`config.mk`:
```
export PLATFORM = asap7
export DESIGN_NAME = main_control_fsm
export DESIGN_NICKNAME = d
export VERILOG_FILES = /design/src/rtl/main_control_fsm_pkg.sv /design/src/rtl/main_control_fsm_control_decode.sv /design/src/rtl/main_control_fsm.sv
export SDC_FILE = /design/constraint.sdc
export NUM_CORES = 1
export LEC_CHECK = 0
export ABC_AREA = 1
export BUFFER_PORTS_ARGS = -buffer_cell BUFx2_ASAP7_75t_R
export CORE_MARGIN = 2
export CORE_UTILIZATION = 30
export CORNER = BC
export DETAILED_ROUTE_END_ITERATION = 10
export HOLD_SLACK_MARGIN = 2.0
export PLACE_DENSITY = 0.55
export SETUP_SLACK_MARGIN = 5.0
export SLEW_MARGIN = 30
export SYNTH_ARGS = -nofsm -noshare
export SYNTH_HDL_FRONTEND = slang
export SYNTH_HIERARCHICAL = 1
export SYNTH_MINIMUM_KEEP_SIZE = 0
export SYNTH_SLANG_ARGS = --single-unit
export TNS_END_PERCENT = 50
```
`constraint.sdc`:
```
# times in ps, capacitances in fF
create_clock -name clk -period 220 [get_ports clk]
set_input_delay 55 -clock clk [delete_from_list [all_inputs] [get_ports clk]]
set_output_delay 55 -clock clk [all_outputs]
set_load 1 [all_outputs]
```
`src/rtl/main_control_fsm_pkg.sv`:
```
// ---------------------------------------------------------------------------
// main_control_fsm_pkg
// Shared definitions for the multicycle main control FSM and the downstream
// ALU control stage: state encoding, opcode constants, ALU-op classes, mux
// select encodings and the bundled datapath-control struct.
// ---------------------------------------------------------------------------
package main_control_fsm_pkg;

    // Controller states
    typedef enum logic [3:0] {
        ST_FETCH   = 4'd0,
        ST_DECODE  = 4'd1,
        ST_MEMADR  = 4'd2,
        ST_MEMRD   = 4'd3,
        ST_MEMWB   = 4'd4,
        ST_MEMWR   = 4'd5,
        ST_EXEC    = 4'd6,
        ST_RTWB    = 4'd7,
        ST_BRANCH  = 4'd8,
        ST_JUMP    = 4'd9,
        ST_IMMEXEC = 4'd10,
        ST_IMMWB   = 4'd11
    } state_t;

    // Supported opcodes (instruction[31:26])
    localparam logic [5:0] OP_RTYPE = 6'b000000;
    localparam logic [5:0] OP_LW    = 6'b100011;
    localparam logic [5:0] OP_SW    = 6'b101011;
    localparam logic [5:0] OP_BEQ   = 6'b000100;
    localparam logic [5:0] OP_J     = 6'b000010;
    localparam logic [5:0] OP_ADDI  = 6'b001000;
    localparam logic [5:0] OP_SLTI  = 6'b001010;

    // ALU-control classes consumed by the ALU control stage
    localparam logic [1:0] ALUOP_ADD   = 2'b00;
    localparam logic [1:0] ALUOP_SUB   = 2'b01;
    localparam logic [1:0] ALUOP_FUNCT = 2'b10;
    localparam logic [1:0] ALUOP_SLT   = 2'b11;

    // ALU B operand select
    localparam logic [1:0] ALUB_REG    = 2'b00;
    localparam logic [1:0] ALUB_FOUR   = 2'b01;
    localparam logic [1:0] ALUB_SEXT   = 2'b10;
    localparam logic [1:0] ALUB_SHIFT  = 2'b11;

    // PC source select
    localparam logic [1:0] PCSRC_ALU    = 2'b00;
    localparam logic [1:0] PCSRC_ALUOUT = 2'b01;
    localparam logic [1:0] PCSRC_JUMP   = 2'b10;

    // Bundle of all datapath controls
    typedef struct packed {
        logic       pcwrite;
        logic       pcwritecond;
        logic       iord;
        logic       memread;
        logic       memwrite;
        logic       irwrite;
        logic       memtoreg;
        logic       regwrite;
        logic       regdst;
        logic       alusrca;
        logic [1:0] alusrcb;
        logic [1:0] pcsource;
        logic [1:0] aluop;
    } ctrl_t;

endpackage : main_control_fsm_pkg

```
`src/rtl/main_control_fsm_control_decode.sv`:
```
// ---------------------------------------------------------------------------
// control_decode
// Combinational Moore output decode for the main control FSM.
//   state     in  current controller state
//   opcode    in  instruction opcode (selects add/slt class in IMMEXEC)
//   mem_ready in  memory completion (gates irwrite/pcwrite in FETCH)
//   ctrl      out bundled datapath controls
// ---------------------------------------------------------------------------
module control_decode
    import main_control_fsm_pkg::*;
(
    input  state_t     state,
    input  logic [5:0] opcode,
    input  logic       mem_ready,
    output ctrl_t      ctrl
);

    // Per-state control decode; anything not set for a state stays 0
    always_comb begin
        ctrl = '0;
        case (state)
            ST_FETCH: begin
                ctrl.memread  = 1'b1;
                ctrl.alusrcb  = ALUB_FOUR;
                ctrl.aluop    = ALUOP_ADD;
                ctrl.pcsource = PCSRC_ALU;
                // IR and PC only latch once the fetch completes
                ctrl.irwrite  = mem_ready;
                ctrl.pcwrite  = mem_ready;
            end
            ST_DECODE: begin
                ctrl.alusrcb = ALUB_SHIFT;
                ctrl.aluop   = ALUOP_ADD;
            end
            ST_MEMADR: begin
                ctrl.alusrca = 1'b1;
                ctrl.alusrcb = ALUB_SEXT;
                ctrl.aluop   = ALUOP_ADD;
            end
            ST_MEMRD: begin
                ctrl.memread = 1'b1;
                ctrl.iord    = 1'b1;
            end
            ST_MEMWB: begin
                ctrl.regwrite = 1'b1;
                ctrl.memtoreg = 1'b1;
            end
            ST_MEMWR: begin
                ctrl.memwrite = 1'b1;
                ctrl.iord     = 1'b1;
            end
            ST_EXEC: begin
                ctrl.alusrca = 1'b1;
                ctrl.alusrcb = ALUB_REG;
                ctrl.aluop   = ALUOP_FUNCT;
            end
            ST_RTWB: begin
                ctrl.regwrite = 1'b1;
                ctrl.regdst   = 1'b1;
            end
            ST_BRANCH: begin
                ctrl.alusrca     = 1'b1;
                ctrl.alusrcb     = ALUB_REG;
                ctrl.aluop       = ALUOP_SUB;
                ctrl.pcwritecond = 1'b1;
                ctrl.pcsource    = PCSRC_ALUOUT;
            end
            ST_JUMP: begin
                ctrl.pcwrite  = 1'b1;
                ctrl.pcsource = PCSRC_JUMP;
            end
            ST_IMMEXEC: begin
                ctrl.alusrca = 1'b1;
                ctrl.alusrcb = ALUB_SEXT;
                if (opcode == OP_SLTI) begin
                    ctrl.aluop = ALUOP_SLT;
                end else begin
                    ctrl.aluop = ALUOP_ADD;
                end
            end
            ST_IMMWB: begin
                ctrl.regwrite = 1'b1;
            end
            default: begin
                ctrl = '0;
            end
        endcase
    end

endmodule : control_decode

```
`src/rtl/main_control_fsm.sv`:
```
// ---------------------------------------------------------------------------
// main_control_fsm
// Multicycle main controller (lw, sw, R-type, beq, j, addi, slti).
//   clk, rst        clock; synchronous active-high reset
//   opcode          instruction[31:26], stable from DECODE to next FETCH
//   mem_ready       completion of the current memory access
//   pcwrite..aluop  datapath controls (Moore decode, forced 0 during rst)
//   illegal         one-cycle pulse after an unsupported opcode is decoded
//   instr_count     completed-instruction counter (wraps at 16 bits)
// ---------------------------------------------------------------------------
module main_control_fsm
    import main_control_fsm_pkg::*;
(
    input  logic        clk,
    input  logic        rst,
    input  logic [5:0]  opcode,
    input  logic        mem_ready,
    output logic        pcwrite,
    output logic        pcwritecond,
    output logic        iord,
    output logic        memread,
    output logic        memwrite,
    output logic        irwrite,
    output logic        memtoreg,
    output logic        regwrite,
    output logic        regdst,
    output logic        alusrca,
    output logic [1:0]  alusrcb,
    output logic [1:0]  pcsource,
    output logic [1:0]  aluop,
    output logic        illegal,
    output logic [15:0] instr_count
);

    state_t      state_r;
    logic        illegal_r;
    logic [15:0] count_r;
    ctrl_t       ctrl_s;
    ctrl_t       ctrl_out_s;

    control_decode u_decode (
        .state     (state_r),
        .opcode    (opcode),
        .mem_ready (mem_ready),
        .ctrl      (ctrl_s)
    );

    // Reset overrides the FETCH decode so nothing strobes while held in reset
    assign ctrl_out_s = rst ? ctrl_t'(0) : ctrl_s;

    assign pcwrite     = ctrl_out_s.pcwrite;
    assign pcwritecond = ctrl_out_s.pcwritecond;
    assign iord        = ctrl_out_s.iord;
    assign memread     = ctrl_out_s.memread;
    assign memwrite    = ctrl_out_s.memwrite;
    assign irwrite     = ctrl_out_s.irwrite;
    assign memtoreg    = ctrl_out_s.memtoreg;
    assign regwrite    = ctrl_out_s.regwrite;
    assign regdst      = ctrl_out_s.regdst;
    assign alusrca     = ctrl_out_s.alusrca;
    assign alusrcb     = ctrl_out_s.alusrcb;
    assign pcsource    = ctrl_out_s.pcsource;
    assign aluop       = ctrl_out_s.aluop;
    assign illegal     = illegal_r;
    assign instr_count = count_r;

    // State register, illegal-opcode pulse and completed-instruction counter
    always_ff @(posedge clk) begin
        if (rst) begin
            state_r   <= ST_FETCH;
            illegal_r <= 1'b0;
            count_r   <= 16'h0000;
        end else begin
            illegal_r <= 1'b0;
            case (state_r)
                ST_FETCH: begin
                    if (mem_ready) begin
                        state_r <= ST_DECODE;
                    end else begin
                        state_r <= ST_FETCH;
                    end
                end
                ST_DECODE: begin
                    case (opcode)
                        OP_LW, OP_SW:     state_r <= ST_MEMADR;
                        OP_RTYPE:         state_r <= ST_EXEC;
                        OP_BEQ:           state_r <= ST_BRANCH;
                        OP_J:             state_r <= ST_JUMP;
                        OP_ADDI, OP_SLTI: state_r <= ST_IMMEXEC;
                        default: begin
                            // Unsupported: abandon the instruction uncounted
                            state_r   <= ST_FETCH;
                            illegal_r <= 1'b1;
                        end
                    endcase
                end
                ST_MEMADR: begin
                    if (opcode == OP_SW) begin
                        state_r <= ST_MEMWR;
                    end else begin
                        state_r <= ST_MEMRD;
                    end
                end
                ST_MEMRD: begin
                    if (mem_ready) begin
                        state_r <= ST_MEMWB;
                    end else begin
                        state_r <= ST_MEMRD;
                    end
                end
                ST_MEMWR: begin
                    if (mem_ready) begin
                        state_r <= ST_FETCH;
                        count_r <= count_r + 16'd1;
                    end else begin
                        state_r <= ST_MEMWR;
                    end
                end
                ST_EXEC: begin
                    state_r <= ST_RTWB;
                end
                ST_IMMEXEC: begin
                    state_r <= ST_IMMWB;
                end
                ST_MEMWB, ST_RTWB, ST_IMMWB, ST_BRANCH, ST_JUMP: begin
                    state_r <= ST_FETCH;
                    count_r <= count_r + 16'd1;
                end
                default: begin
                    state_r <= ST_FETCH;
                end
            endcase
        end
    end

endmodule : main_control_fsm

```
# == After elaboration in Yosys (flattened, before gate mapping) ==
# Index checks and enable logic that the tools add are counted.
# classes
add_sub_neg,1
eq_ne,18
muxes,24
n_bitwise,1
n_reduce_logical,14
# ops
operator,count
16-bit two-way mux,2
16-bit one-hot mux with 2 select lines,1
4-bit one-hot mux with 7 select lines,1
4-bit one-hot mux with 5 select lines,1
16-bit by 1-bit adder with 16-bit output (second input constant),1
4-bit by 3-bit equality test with 1-bit output (second input constant),4
4-bit equality test (second input constant),4
6-bit by 4-bit equality test with 1-bit output (second input constant),2
6-bit equality test (second input constant),2
2-bit one-hot mux with 3 select lines,2
2-bit OR reduction,6
1-bit two-way mux,11
3-bit two-way mux,3
4-bit by 2-bit equality test with 1-bit output (second input constant),2
7-bit OR reduction,1
6-bit by 2-bit equality test with 1-bit output (second input constant),1
6-bit by 3-bit equality test with 1-bit output (second input constant),1
6-bit zero test,1
5-bit OR reduction,1
4-bit by 1-bit equality test with 1-bit output (second input constant),1
4-bit zero test,1
2-bit one-hot mux with 2 select lines,1
4-bit OR reduction,1
3-bit OR reduction,1
other kinds (6),6
# totals
register_bits,21
inputBits,9

# == Logic depth before layout (Yosys ltp) ==
# Gate-level depths: netlist of run 1.
# logic_depth
ltp_word,4
ltp_mapped,9

# == By module ==
# Netlist of run 1, hierarchy kept.
# modules_own_cells
module,n_inst,cells_per_inst,area_each_um2
main_control_fsm,1,195,22.497
control_decode,1,43,4.228

# == Least setup slack after synthesis of run 1 ==
# No wires, ideal clock.
# synth_path
path_kind,input-to-output
startpoint,input port rst
endpoint,output port aluop[0]
arrival_time_ps,152.1
setup_slack_ps,12.9
cell_stages,4
path_buffers,2
path_cell_list,BUFx2 > INVx1 > BUFx2 > AND2x2
# synth_between
elab_chain_len,1
# synth_lines
element,line_no,text
"start, declared",main_control_fsm.sv:15,"input logic rst,"
16-bit two-way mux,main_control_fsm.sv:49,assign ctrl_out_s = rst ? ctrl_t'(0) : ctrl_s;
"end, declared",main_control_fsm.sv:30,"output logic [1:0] aluop,"
# No other way between the ends.

==> results of run 1 <==
==> power breakdown <==
group | internal, uW | switching [uW]
logic | 26.8 | 32.5
clock network | 49.4 | 49.8
registers | 144 | 1.12
==> cells by family (layout without fill, tap and decap cells) <==
kind of cell | after synthesis | in the layout | share of synthesized area (%)
AO/OA/AOI/OAI | 45 | 45 | 18.8
XOR/XNOR | 1 | 1 | 0.600
AND/OR/NAND/NOR | 124 | 124 | 48.6
buffers and inverters | 47 | 101 | 9.17
flip-flops | 21 | 21 | 22.9
==> flip-flops by register name, indices dropped and copies added (netlist names) <==
name         count
state_r          4
illegal          1
instr_count     16
==> cell type report <==
| cell class | count | area share, % |
|---|---|---|
| multi-input combinational | 170 | 54.8 |
| sequential | 21 | 18.2 |
| inverter | 43 | 6.64 |
| tap | 68 | 5.90 |
| clock buffer | 4 | 1.35 |
| timing repair buffer | 54 | 13.1 |
==> final timing paths <==
path / from / to / depth (start not counted)
hold reg to reg: instr_count[12]$_SDFFE_PP0P_ / instr_count[12]$_SDFFE_PP0P_ / 1
hold / removal: instr_count[12]$_SDFFE_PP0P_ / instr_count[12]$_SDFFE_PP0P_ / 1
setup reg to reg: state_r[0]$_SDFF_PP0_ / instr_count[10]$_SDFFE_PP0P_ / 9
setup / recovery: state_r[1]$_SDFF_PP0_ / iord / 7
==> through the flow <==
step                      setup TNS (ps)  util, %  setup slack [ps]  hold slack (ps)  instance area (sq um)
after floorplan                        0        -              12.9             35.1                   26.7
after global placement                 0     37.3              17.9             36.4                   32.0
after detailed placement               0     37.3              17.1             36.6                   32.0
after CTS                           -171     39.0             -18.4             37.4                   33.4
after global routing                -244     39.2             -23.1             39.1                   33.6
final                               -143     39.2             -15.9             36.7                   33.6
==> what timing repair did <==
| action | CTS | global route |
|---|---|---|
| endpoints found under the setup margin | 16 | 16 |
| setup buffers | 5 | 1 |
| pin swaps | 9 | 3 |
| gates resized for setup | 18 | 0 |
==> cell usage after synthesis, types with 2 or more instances <==
library cell  count
AND2x2           28
AND3x1           12
AND4x1            2
AO21x1            9
AO21x2            2
AO22x1            2
AOI211x1          2
AOI21x1          12
BUFx2             4
DFFHQNx1         21
INVx1            31
INVx2             9
INVx4             2
NAND2x1          20
NAND2x2          11
NAND3x1           6
NOR2x1           26
NOR2x2           13
NOR3x1            2
OA21x2            6
OAI21x1          11
==> metal layers <==
layer	part of all wire, %	wire length, microns	vias up	track usage [%]
M7	0	0	-	0
M6	0	0	0	0
M5	3.4	18	0	1.10
M4	6.8	36	18	1.16
M3	44	231	66	6.75
M2	46	242	988	8.75
M1	-	-	851	-
==> impl_results.md, run 1 <==
- Outcome: finished, violations left
- Failing checks: negative setup slack
- Final Setup Violations: 11
- CP max-delay cell: DFFHQNx1
- Fmax: roughly 4200 MHz
- Die height: around 13 microns
- DR pass1 iterations: 4
- Area grow syn2layout: 25.7%
- Core footprint: 85.8 sq um
- # port buffers: 41
- Pwr Total: 304 uW
- Net count after synthesis: about 250
- RSZ-0062 raised after global routing: yes
- Clock tree sinks: 21
- Full die area: ~180 sq um
- CP peak stage delay: 44 ps
- Req. time, crit path: 165 ps
- Relative slew margins: about three quarters
- DR vias: between 1500 and 2000
- Num rows: 34
- Clk root buf: BUFx2
- Post-Place Cells: 350
- Clk slew on worst S/H paths: approximately 27 ps
- CP arrival: about 180 ps
- Vias in the first global route: between 1500 and 2000
- Cells after Synth: ~240
- CP Buf/Inv Count: 3
- Final net count: slightly above 300
- Pwr/cell area: 9050 nW/um^2
- Critical path's top delay family: flip-flops
- Sequential fraction of the synthesis area: between 20 and 25%
- Hold_buf cts: 0
- Fin cells: 360
- IO Count: 42
- Final hold violations: 0
- Maximum VDD drop: 0.00331 V
- R2R Setup Slk: 21 ps
- TritonCTS clock tree: done
- DR vias/cell: ~5.3
- Top_reg_cell synth: DFFHQNx1
- Crit path capture type: output pin
- Largest cells by area after synthesis: DFFHQNx1, AND2x2, NOR2x1
- CP Launch Type: flop
- Post-synth top area cell: DFFHQNx1
- Chip width: ~13 microns
- Max-slew violations: 0
- Most frequent cells in the layout: BUFx2, INVx1, AND2x2
- Max_cap viols: 0
- P_leak: 0.0229 uW
- CTS Buf Count: 3
- Worst hold path class: flop to flop
- Area occupied by multi-input gates: about 18 sq um
- Worst path cell trace: INVx2 > INVx2 > NAND2x2 > NOR2x2 > AO21x2 > AND2x2 > BUFx2
- Share of cells above drive strength 1: between 40 and 50%
- Setup slack after layout: -15.9 ps
- Yosys reg bits: 21
- First-pass GRT wire length: ~890 microns
- Fin crit share: 107%
- Clock Latency Late Sink: 37 ps
- Min cycle time layout: 236 ps
- # diodes: 0
- Cell variety after synth: 28
- Ys async rst share: 0%
- Most frequent CP cell: INVx2
- Syn Area/Cell: 0.112 sq um
- DP HPWL: between 400 and 500 microns
- Antenna-violating nets left: 0
- GRT Total Usage: under 10%
- Wirelength per Cell: roughly 1.5 microns
- Synth top area share: approximately 23%
- Drt initial violations: 19
- Layout Skew: ~4.1 ps
- Cell Area, Synth: 26.7 sq um
- Initial Util: a little under a third
- Number of H-tree levels: 1
- Synth warnings: 33
- Worst Tran Pin Value: roughly 86 ps
- Largest net degree at the start of global routing: 19
- WL final: 528 microns
- Worst-path fanout max: 4
- Routability Congestion: 0.531
- Remaining DRCs: 0
- Most common cell after layout, fill and taps aside: BUFx2
- FILL cells: roughly 470
- GRT Residual Overflow: 0
- Storage element area: 6.12 sq um
- Setup CP Type: flop to output pin
- Max Root-Sink Buffers: 2
Power figures use the tool's default switching activity.
==> run 2, diff against run 1 <==
PLACE_DENSITY = unset   (was 0.55)
==> impl_results.md, run 2 (synthesis results as in run 1) <==
- Max FFs per register: 16 (unchanged)
- First-pass GRT wire length: 866 microns (was 886 microns)
- Drt initial violations: 49 (was 19)
- Max_cap viols: 0 (unchanged)
- CP arrival: 179 ps (was 181 ps)
- # port buffers: 41 (unchanged)
- DR pass1 iterations: 3 (was 4)
- GRT Total Usage: 3.55% (was 3.65%)
- Final net count: 304 (was 302)
- Failing checks: negative setup slack (unchanged)
- Post-Place Cells: 350 (unchanged)
- Max-slew violations: 0 (unchanged)
- Final Setup Violations: 11 (unchanged)
- Num rows: 34 (unchanged)
- Clk slew on worst S/H paths: 27 ps (about the same)
- Min cycle time layout: 234 ps (was 236 ps)
- Initial Util: 31.2% (unchanged)
- Core footprint: 85.8 sq um (unchanged)
- Crit path capture type: output pin (unchanged)
- Fmax: 4280 MHz (was 4240 MHz)
- Area occupied by multi-input gates: 18.4 sq um (about the same)
- # diodes: 0 (unchanged)
- GRT Residual Overflow: 0 (unchanged)
- Placed cell areas: 32.1 sq um (was 32.0 sq um)
- CP Launch Type: flop (unchanged)
- Most frequent cells in the layout: BUFx2, INVx1, AND2x2 (unchanged)
- Max Root-Sink Buffers: 2 (unchanged)
- Worst Tran Pin Value: 50.2 ps (was 85.9 ps)
- Design Area, Final: 33.7 sq um (was 33.6 sq um)
- Clock tree sinks: 21 (unchanged)
- CTS Buf Count: 3 (unchanged)
- FILL cells: 468 (was 472)
- Vias in the first global route: 1892 (was 1905)
- TritonCTS clock tree: done (unchanged)
- Number of H-tree levels: 1 (unchanged)
- Remaining DRCs: 0 (unchanged)
- Die height: 13.4 microns (unchanged)
- Outcome: finished, violations left (unchanged)
- Layout Skew: 2.67 ps (was 4.05 ps)
- DP HPWL: 433 microns (was 442 microns)
- Storage element area: 6.12 sq um (unchanged)
- Setup CP Type: flop to output pin (unchanged)
- DR vias/cell: 5.23 (was 5.34)
- Clock Latency Late Sink: 35 ps (was 37 ps)
- IO Count: 42 (unchanged)
- Maximum VDD drop: 0.00275 V (was 0.00331 V)
- Largest net degree at the start of global routing: 20 (was 19)
- Area grow syn2layout: 26.1% (was 25.7%)
- Relative slew margins: 84.3% (was 73.2%)
- Final hold violations: 0 (unchanged)
- DR vias: 1893 (was 1923)
- Routability Congestion: 0.531 (about the same)
- Req. time, crit path: 165 ps (about the same)
- Pwr Total: 275 uW (was 304 uW)
- Finished Core Util: 39.3% (was 39.2%)
- RSZ-0062 raised after global routing: yes (unchanged)
- Worst-path fanout max: 5 (was 4)
- Clk root buf: BUFx2 (unchanged)
- Most common cell after layout, fill and taps aside: BUFx2 (unchanged)
- Chip width: 13.4 microns (unchanged)
- Fin cells: 362 (was 360)
- Setup slack after layout: -13.7 ps (was -15.9 ps)
- WL final: 511 microns (was 528 microns)
- Wirelength per Cell: 1.41 microns (was 1.47 microns)
- P_leak: 0.0231 uW (was 0.0229 uW)
- Antenna-violating nets left: 0 (unchanged)
- Fin crit share: 106% (was 107%)
- Full die area: 181 sq um (unchanged)
- Share of cells above drive strength 1: 48.3% (was 47.9%)
- Worst hold path class: flop to flop (unchanged)
- Pwr/cell area: 8170 nW/um^2 (was 9050 nW/um^2)
- Hold_buf cts: 0 (unchanged)
[run 2: cell count changes in the layout (fill, tap and decap cells not counted), sizes merged]
cell  previous run  this run
BUF             58        60
[run 2: worst paths after layout]
path | cells past startpoint | end | slack [ps] | from
max reg2reg | 9 | instr_count[10]$_SDFFE_PP0P_ | 18 | state_r[0]$_SDFF_PP0_
max | 7 | aluop[0] | -14 | state_r[0]$_SDFF_PP0_
min | 1 | instr_count[12]$_SDFFE_PP0P_ | 37 | instr_count[12]$_SDFFE_PP0P_
min reg2reg | 1 | instr_count[12]$_SDFFE_PP0P_ | 37 | instr_count[12]$_SDFFE_PP0P_
[run 2: what timing repair did]
| item | 4_1_cts | 5_1_grt |
|---|---|---|
| setup buffers | 7 | 1 |
| setup endpoints to repair | 16 | 16 |
| hold endpoints to repair | 0 | 0 |
| pin swaps | 11 | 5 |
| resized for setup | 21 | 6 |
[run 2: area by class of cell]
class	count	share of cell area, %
Timing Repair Buffer	56	13.8
Multi-Input combinational cell	170	54.6
Tap cell	68	5.88
Clock buffer	4	0.865
Sequential cell	21	18.2
Inverter	43	6.71
[run 2: critical path, cell delays in order, from the launching register on]
cell and delay (ps):
DFFHQNx1 51, INVx5 13, NOR2x2 14, BUFx3 18
NAND2x2 11, OAI21x1 8, AND2x2 14, BUFx3 12
[run 2: power by group]
group | switching [uW] | internal, uW | leakage [uW] | total, uW
Clock | 46.6 | 24.4 | 0.000174 | 71.1
Sequential | 1.12 | 144 | 0.00346 | 145
Combinational | 32.3 | 26.6 | 0.0195 | 58.9
[run 2: through the flow]
stage | setup slack, ps | hold WS (ps) | setup TNS (ps)
global route | -20.6 | 39.2 | -205
global placement | 18.7 | 36.3 | 0
floorplan | 12.9 | 35.1 | 0
CTS | -15.0 | 37.1 | -142
detailed placement | 17.4 | 36.3 | 0
finish | -13.7 | 36.7 | -123
[run 2: per-layer routing]
| metal | wire (microns) | track usage, % | up-vias | share of wire (%) |
|---|---|---|---|---|
| M4 | 37 | 1.36 | 23 | 7.2 |
| M6 | 0 | 0 | 0 | 0 |
| M1 | - | - | 855 | - |
| M3 | 225 | 6.61 | 59 | 44 |
| M2 | 231 | 8.38 | 956 | 45 |
| M5 | 17 | 0.899 | 0 | 3.3 |
| M7 | 0 | 0 | - | 0 |
==> run 3, diff against run 2 <==
SETUP_SLACK_MARGIN = unset   (was 5.0)
SKIP_LAST_GASP = 1   (was unset)
==> impl_results.md, run 3 (synthesis results as in run 1) <==
- Pwr Total: 275 uW (about the same)
- CP Launch Type: flop (unchanged)
- Worst-path fanout max: 4 (was 5)
- Max FFs per register: 16 (unchanged)
- Crit path launch: state_r[2]$_SDFF_PP0_ (was state_r[0]$_SDFF_PP0_)
- Core footprint: 85.8 sq um (unchanged)
- R2R Setup Slk: 19 ps (was 18 ps)
- Design Area, Final: 33.7 sq um (about the same)
- CP arrival: 179 ps (about the same)
- RSZ-0062 raised after global routing: yes (unchanged)
- Fin crit share: 106% (about the same)
- Final Setup Violations: 11 (unchanged)
- Max_cap viols: 0 (unchanged)
- DR vias/cell: 5.21 (was 5.23)
- WL final: 510 microns (was 511 microns)
- # diodes: 0 (unchanged)
- Hold path startpoint: instr_count[12]$_SDFFE_PP0P_ (unchanged)
- Fmax: 4270 MHz (was 4280 MHz)
- TritonCTS clock tree: done (unchanged)
- DR pass1 iterations: 4 (was 3)
- Antenna-violating nets left: 0 (unchanged)
- Initial Util: 31.2% (unchanged)
- Fin cells: 363 (was 362)
- Area grow syn2layout: 25.9% (was 26.1%)
- GRT Residual Overflow: 0 (unchanged)
- Req. time, crit path: 165 ps (about the same)
- Most frequent cells in the layout: BUFx2, INVx1, AND2x2 (unchanged)
- Failing checks: negative setup slack (unchanged)
- Share of cells above drive strength 1: 48.5% (was 48.3%)
- Maximum VDD drop: 0.00275 V (about the same)
- Critical path's top delay family: flip-flops (unchanged)
- Largest net degree at the start of global routing: 20 (unchanged)
- First-pass GRT wire length: 866 microns (unchanged)
- Worst hold path class: flop to flop (unchanged)
- Crit path capture type: output pin (unchanged)
- P_leak: 0.0230 uW (was 0.0231 uW)
- Clock tree sinks: 21 (unchanged)
- Worst Tran Pin Value: 50.2 ps (about the same)
- Pwr/cell area: 8170 nW/um^2 (about the same)
- Reg2Reg Depth: 9 (unchanged)
- Number of H-tree levels: 1 (unchanged)
- IO Count: 42 (unchanged)
- DP HPWL: 433 microns (unchanged)
- Max Root-Sink Buffers: 2 (unchanged)
- Most frequent CP cell: INVx3 (was BUFx3)
- Final net count: 305 (was 304)
- Hold Path Depth: 1 (unchanged)
- Vias in the first global route: 1892 (unchanged)
- CTS Buf Count: 3 (unchanged)
- Remaining DRCs: 0 (unchanged)
- Outcome: finished, violations left (unchanged)
- Wirelength per Cell: 1.40 microns (was 1.41 microns)
- Min cycle time layout: 234 ps (about the same)
- DR vias: 1893 (unchanged)
- Clock Latency Late Sink: 35 ps (about the same)
- Max-slew violations: 0 (unchanged)
- CP Buf/Inv Count: 4 (was 3)
- GRT Total Usage: 3.55% (unchanged)
- Final hold violations: 0 (unchanged)
- Crit path depth: 7 (unchanged)
- CP max-delay cell: DFFHQNx1 (unchanged)
- Routability Congestion: 0.531 (unchanged)
- Setup CP Type: flop to output pin (unchanged)
- Hold_buf cts: 0 (unchanged)
- Drt initial violations: 40 (was 49)
- Post-Place Cells: 350 (unchanged)
- R2R Path Start: state_r[0]$_SDFF_PP0_ (unchanged)
- CP peak stage delay: 49 ps (was 51 ps)
- # port buffers: 41 (unchanged)
- Num rows: 34 (unchanged)
- Chip width: 13.4 microns (unchanged)
- Relative slew margins: 84.3% (about the same)
- Worst path cell trace: INVx4 > INVx3 > NAND2x2 > INVx3 > AO22x1 > AND2x2 > BUFx2 (was INVx5 > NOR2x2 > BUFx3 > NAND2x2 > OAI21x1 > AND2x2 > BUFx3)
- Layout Skew: 2.66 ps (was 2.67 ps)
- Die height: 13.4 microns (unchanged)
- Most common cell after layout, fill and taps aside: BUFx2 (unchanged)
- Placed cell areas: 32.1 sq um (unchanged)
- Full die area: 181 sq um (unchanged)
- Clk slew on worst S/H paths: 27 ps (about the same)
- Clk root buf: BUFx2 (unchanged)
- Setup slack after layout: -14.3 ps (was -13.7 ps)
-- run 3: cell count changes in the layout (fill, tap and decap cells not counted) --
| cell | delta |
|---|---|
| BUFx2 | +7 |
| BUFx4f | -1 |
| BUFx3 | -5 |
-- run 3: power by group --
part / leakage (uW) / internal [uW] / switching (uW)
sequential: 0.00346 / 144 / 1.12
clock: 0.000174 / 24.4 / 46.6
combinational: 0.0194 / 26.1 / 32.1
-- run 3: final cells by class --
class,count,area (sq um)
Clock buffer,4,0.292
Inverter,43,2.26
Sequential cell,21,6.12
Tap cell,68,1.98
Multi-Input combinational cell,170,18.4
Timing Repair Buffer,57,4.61
Fill cell,467,52.1
-- run 3: layer usage --
layer,up-vias,wire length (microns),global-route usage (%)
M5,0,17,0.899
M4,23,36,1.36
M1,857,-,-
M3,59,224,6.61
M7,-,0,0
M6,0,0,0
M2,954,231,8.38
-- run 3: path summary, 6_finish.rpt --
kind,end
hold / removal,instr_count[12]$_SDFFE_PP0P_
setup reg to reg,instr_count[10]$_SDFFE_PP0P_
hold reg to reg,instr_count[12]$_SDFFE_PP0P_
setup / recovery,alusrca
-- run 3: timing repair --
| item | 4_1_cts | 5_1_grt |
|---|---|---|
| pin swaps | 9 | 6 |
| endpoints found under the setup margin | 16 | 15 |
| setup buffers | 7 | 2 |
| resized for setup | 15 | 4 |
-- run 3: stage by stage --
step | TNS, ps | hold WS (ps) | utilization, % | setup slack [ps]
after global placement | 0 | 36.3 | 37.4 | 18.7
after floorplan | 0 | 35.1 | - | 12.9
after CTS | -144 | 37.1 | 38.9 | -15.0
final | -126 | 36.7 | 39.2 | -14.3
after detailed placement | 0 | 36.3 | 37.4 | 17.4
after global routing | -212 | 39.2 | 39.2 | -20.4
-- run 3: worst reg2reg max path, stage delays in order, from the launching register on --
cell      delay (ps)
DFFHQNx1          51
INVx5             13
BUFx3             20
NOR2x2            16
INVx4             10
NAND2x2            7
NOR2x2            23
NAND2x2           23
NAND2x1           12
AND3x2            21
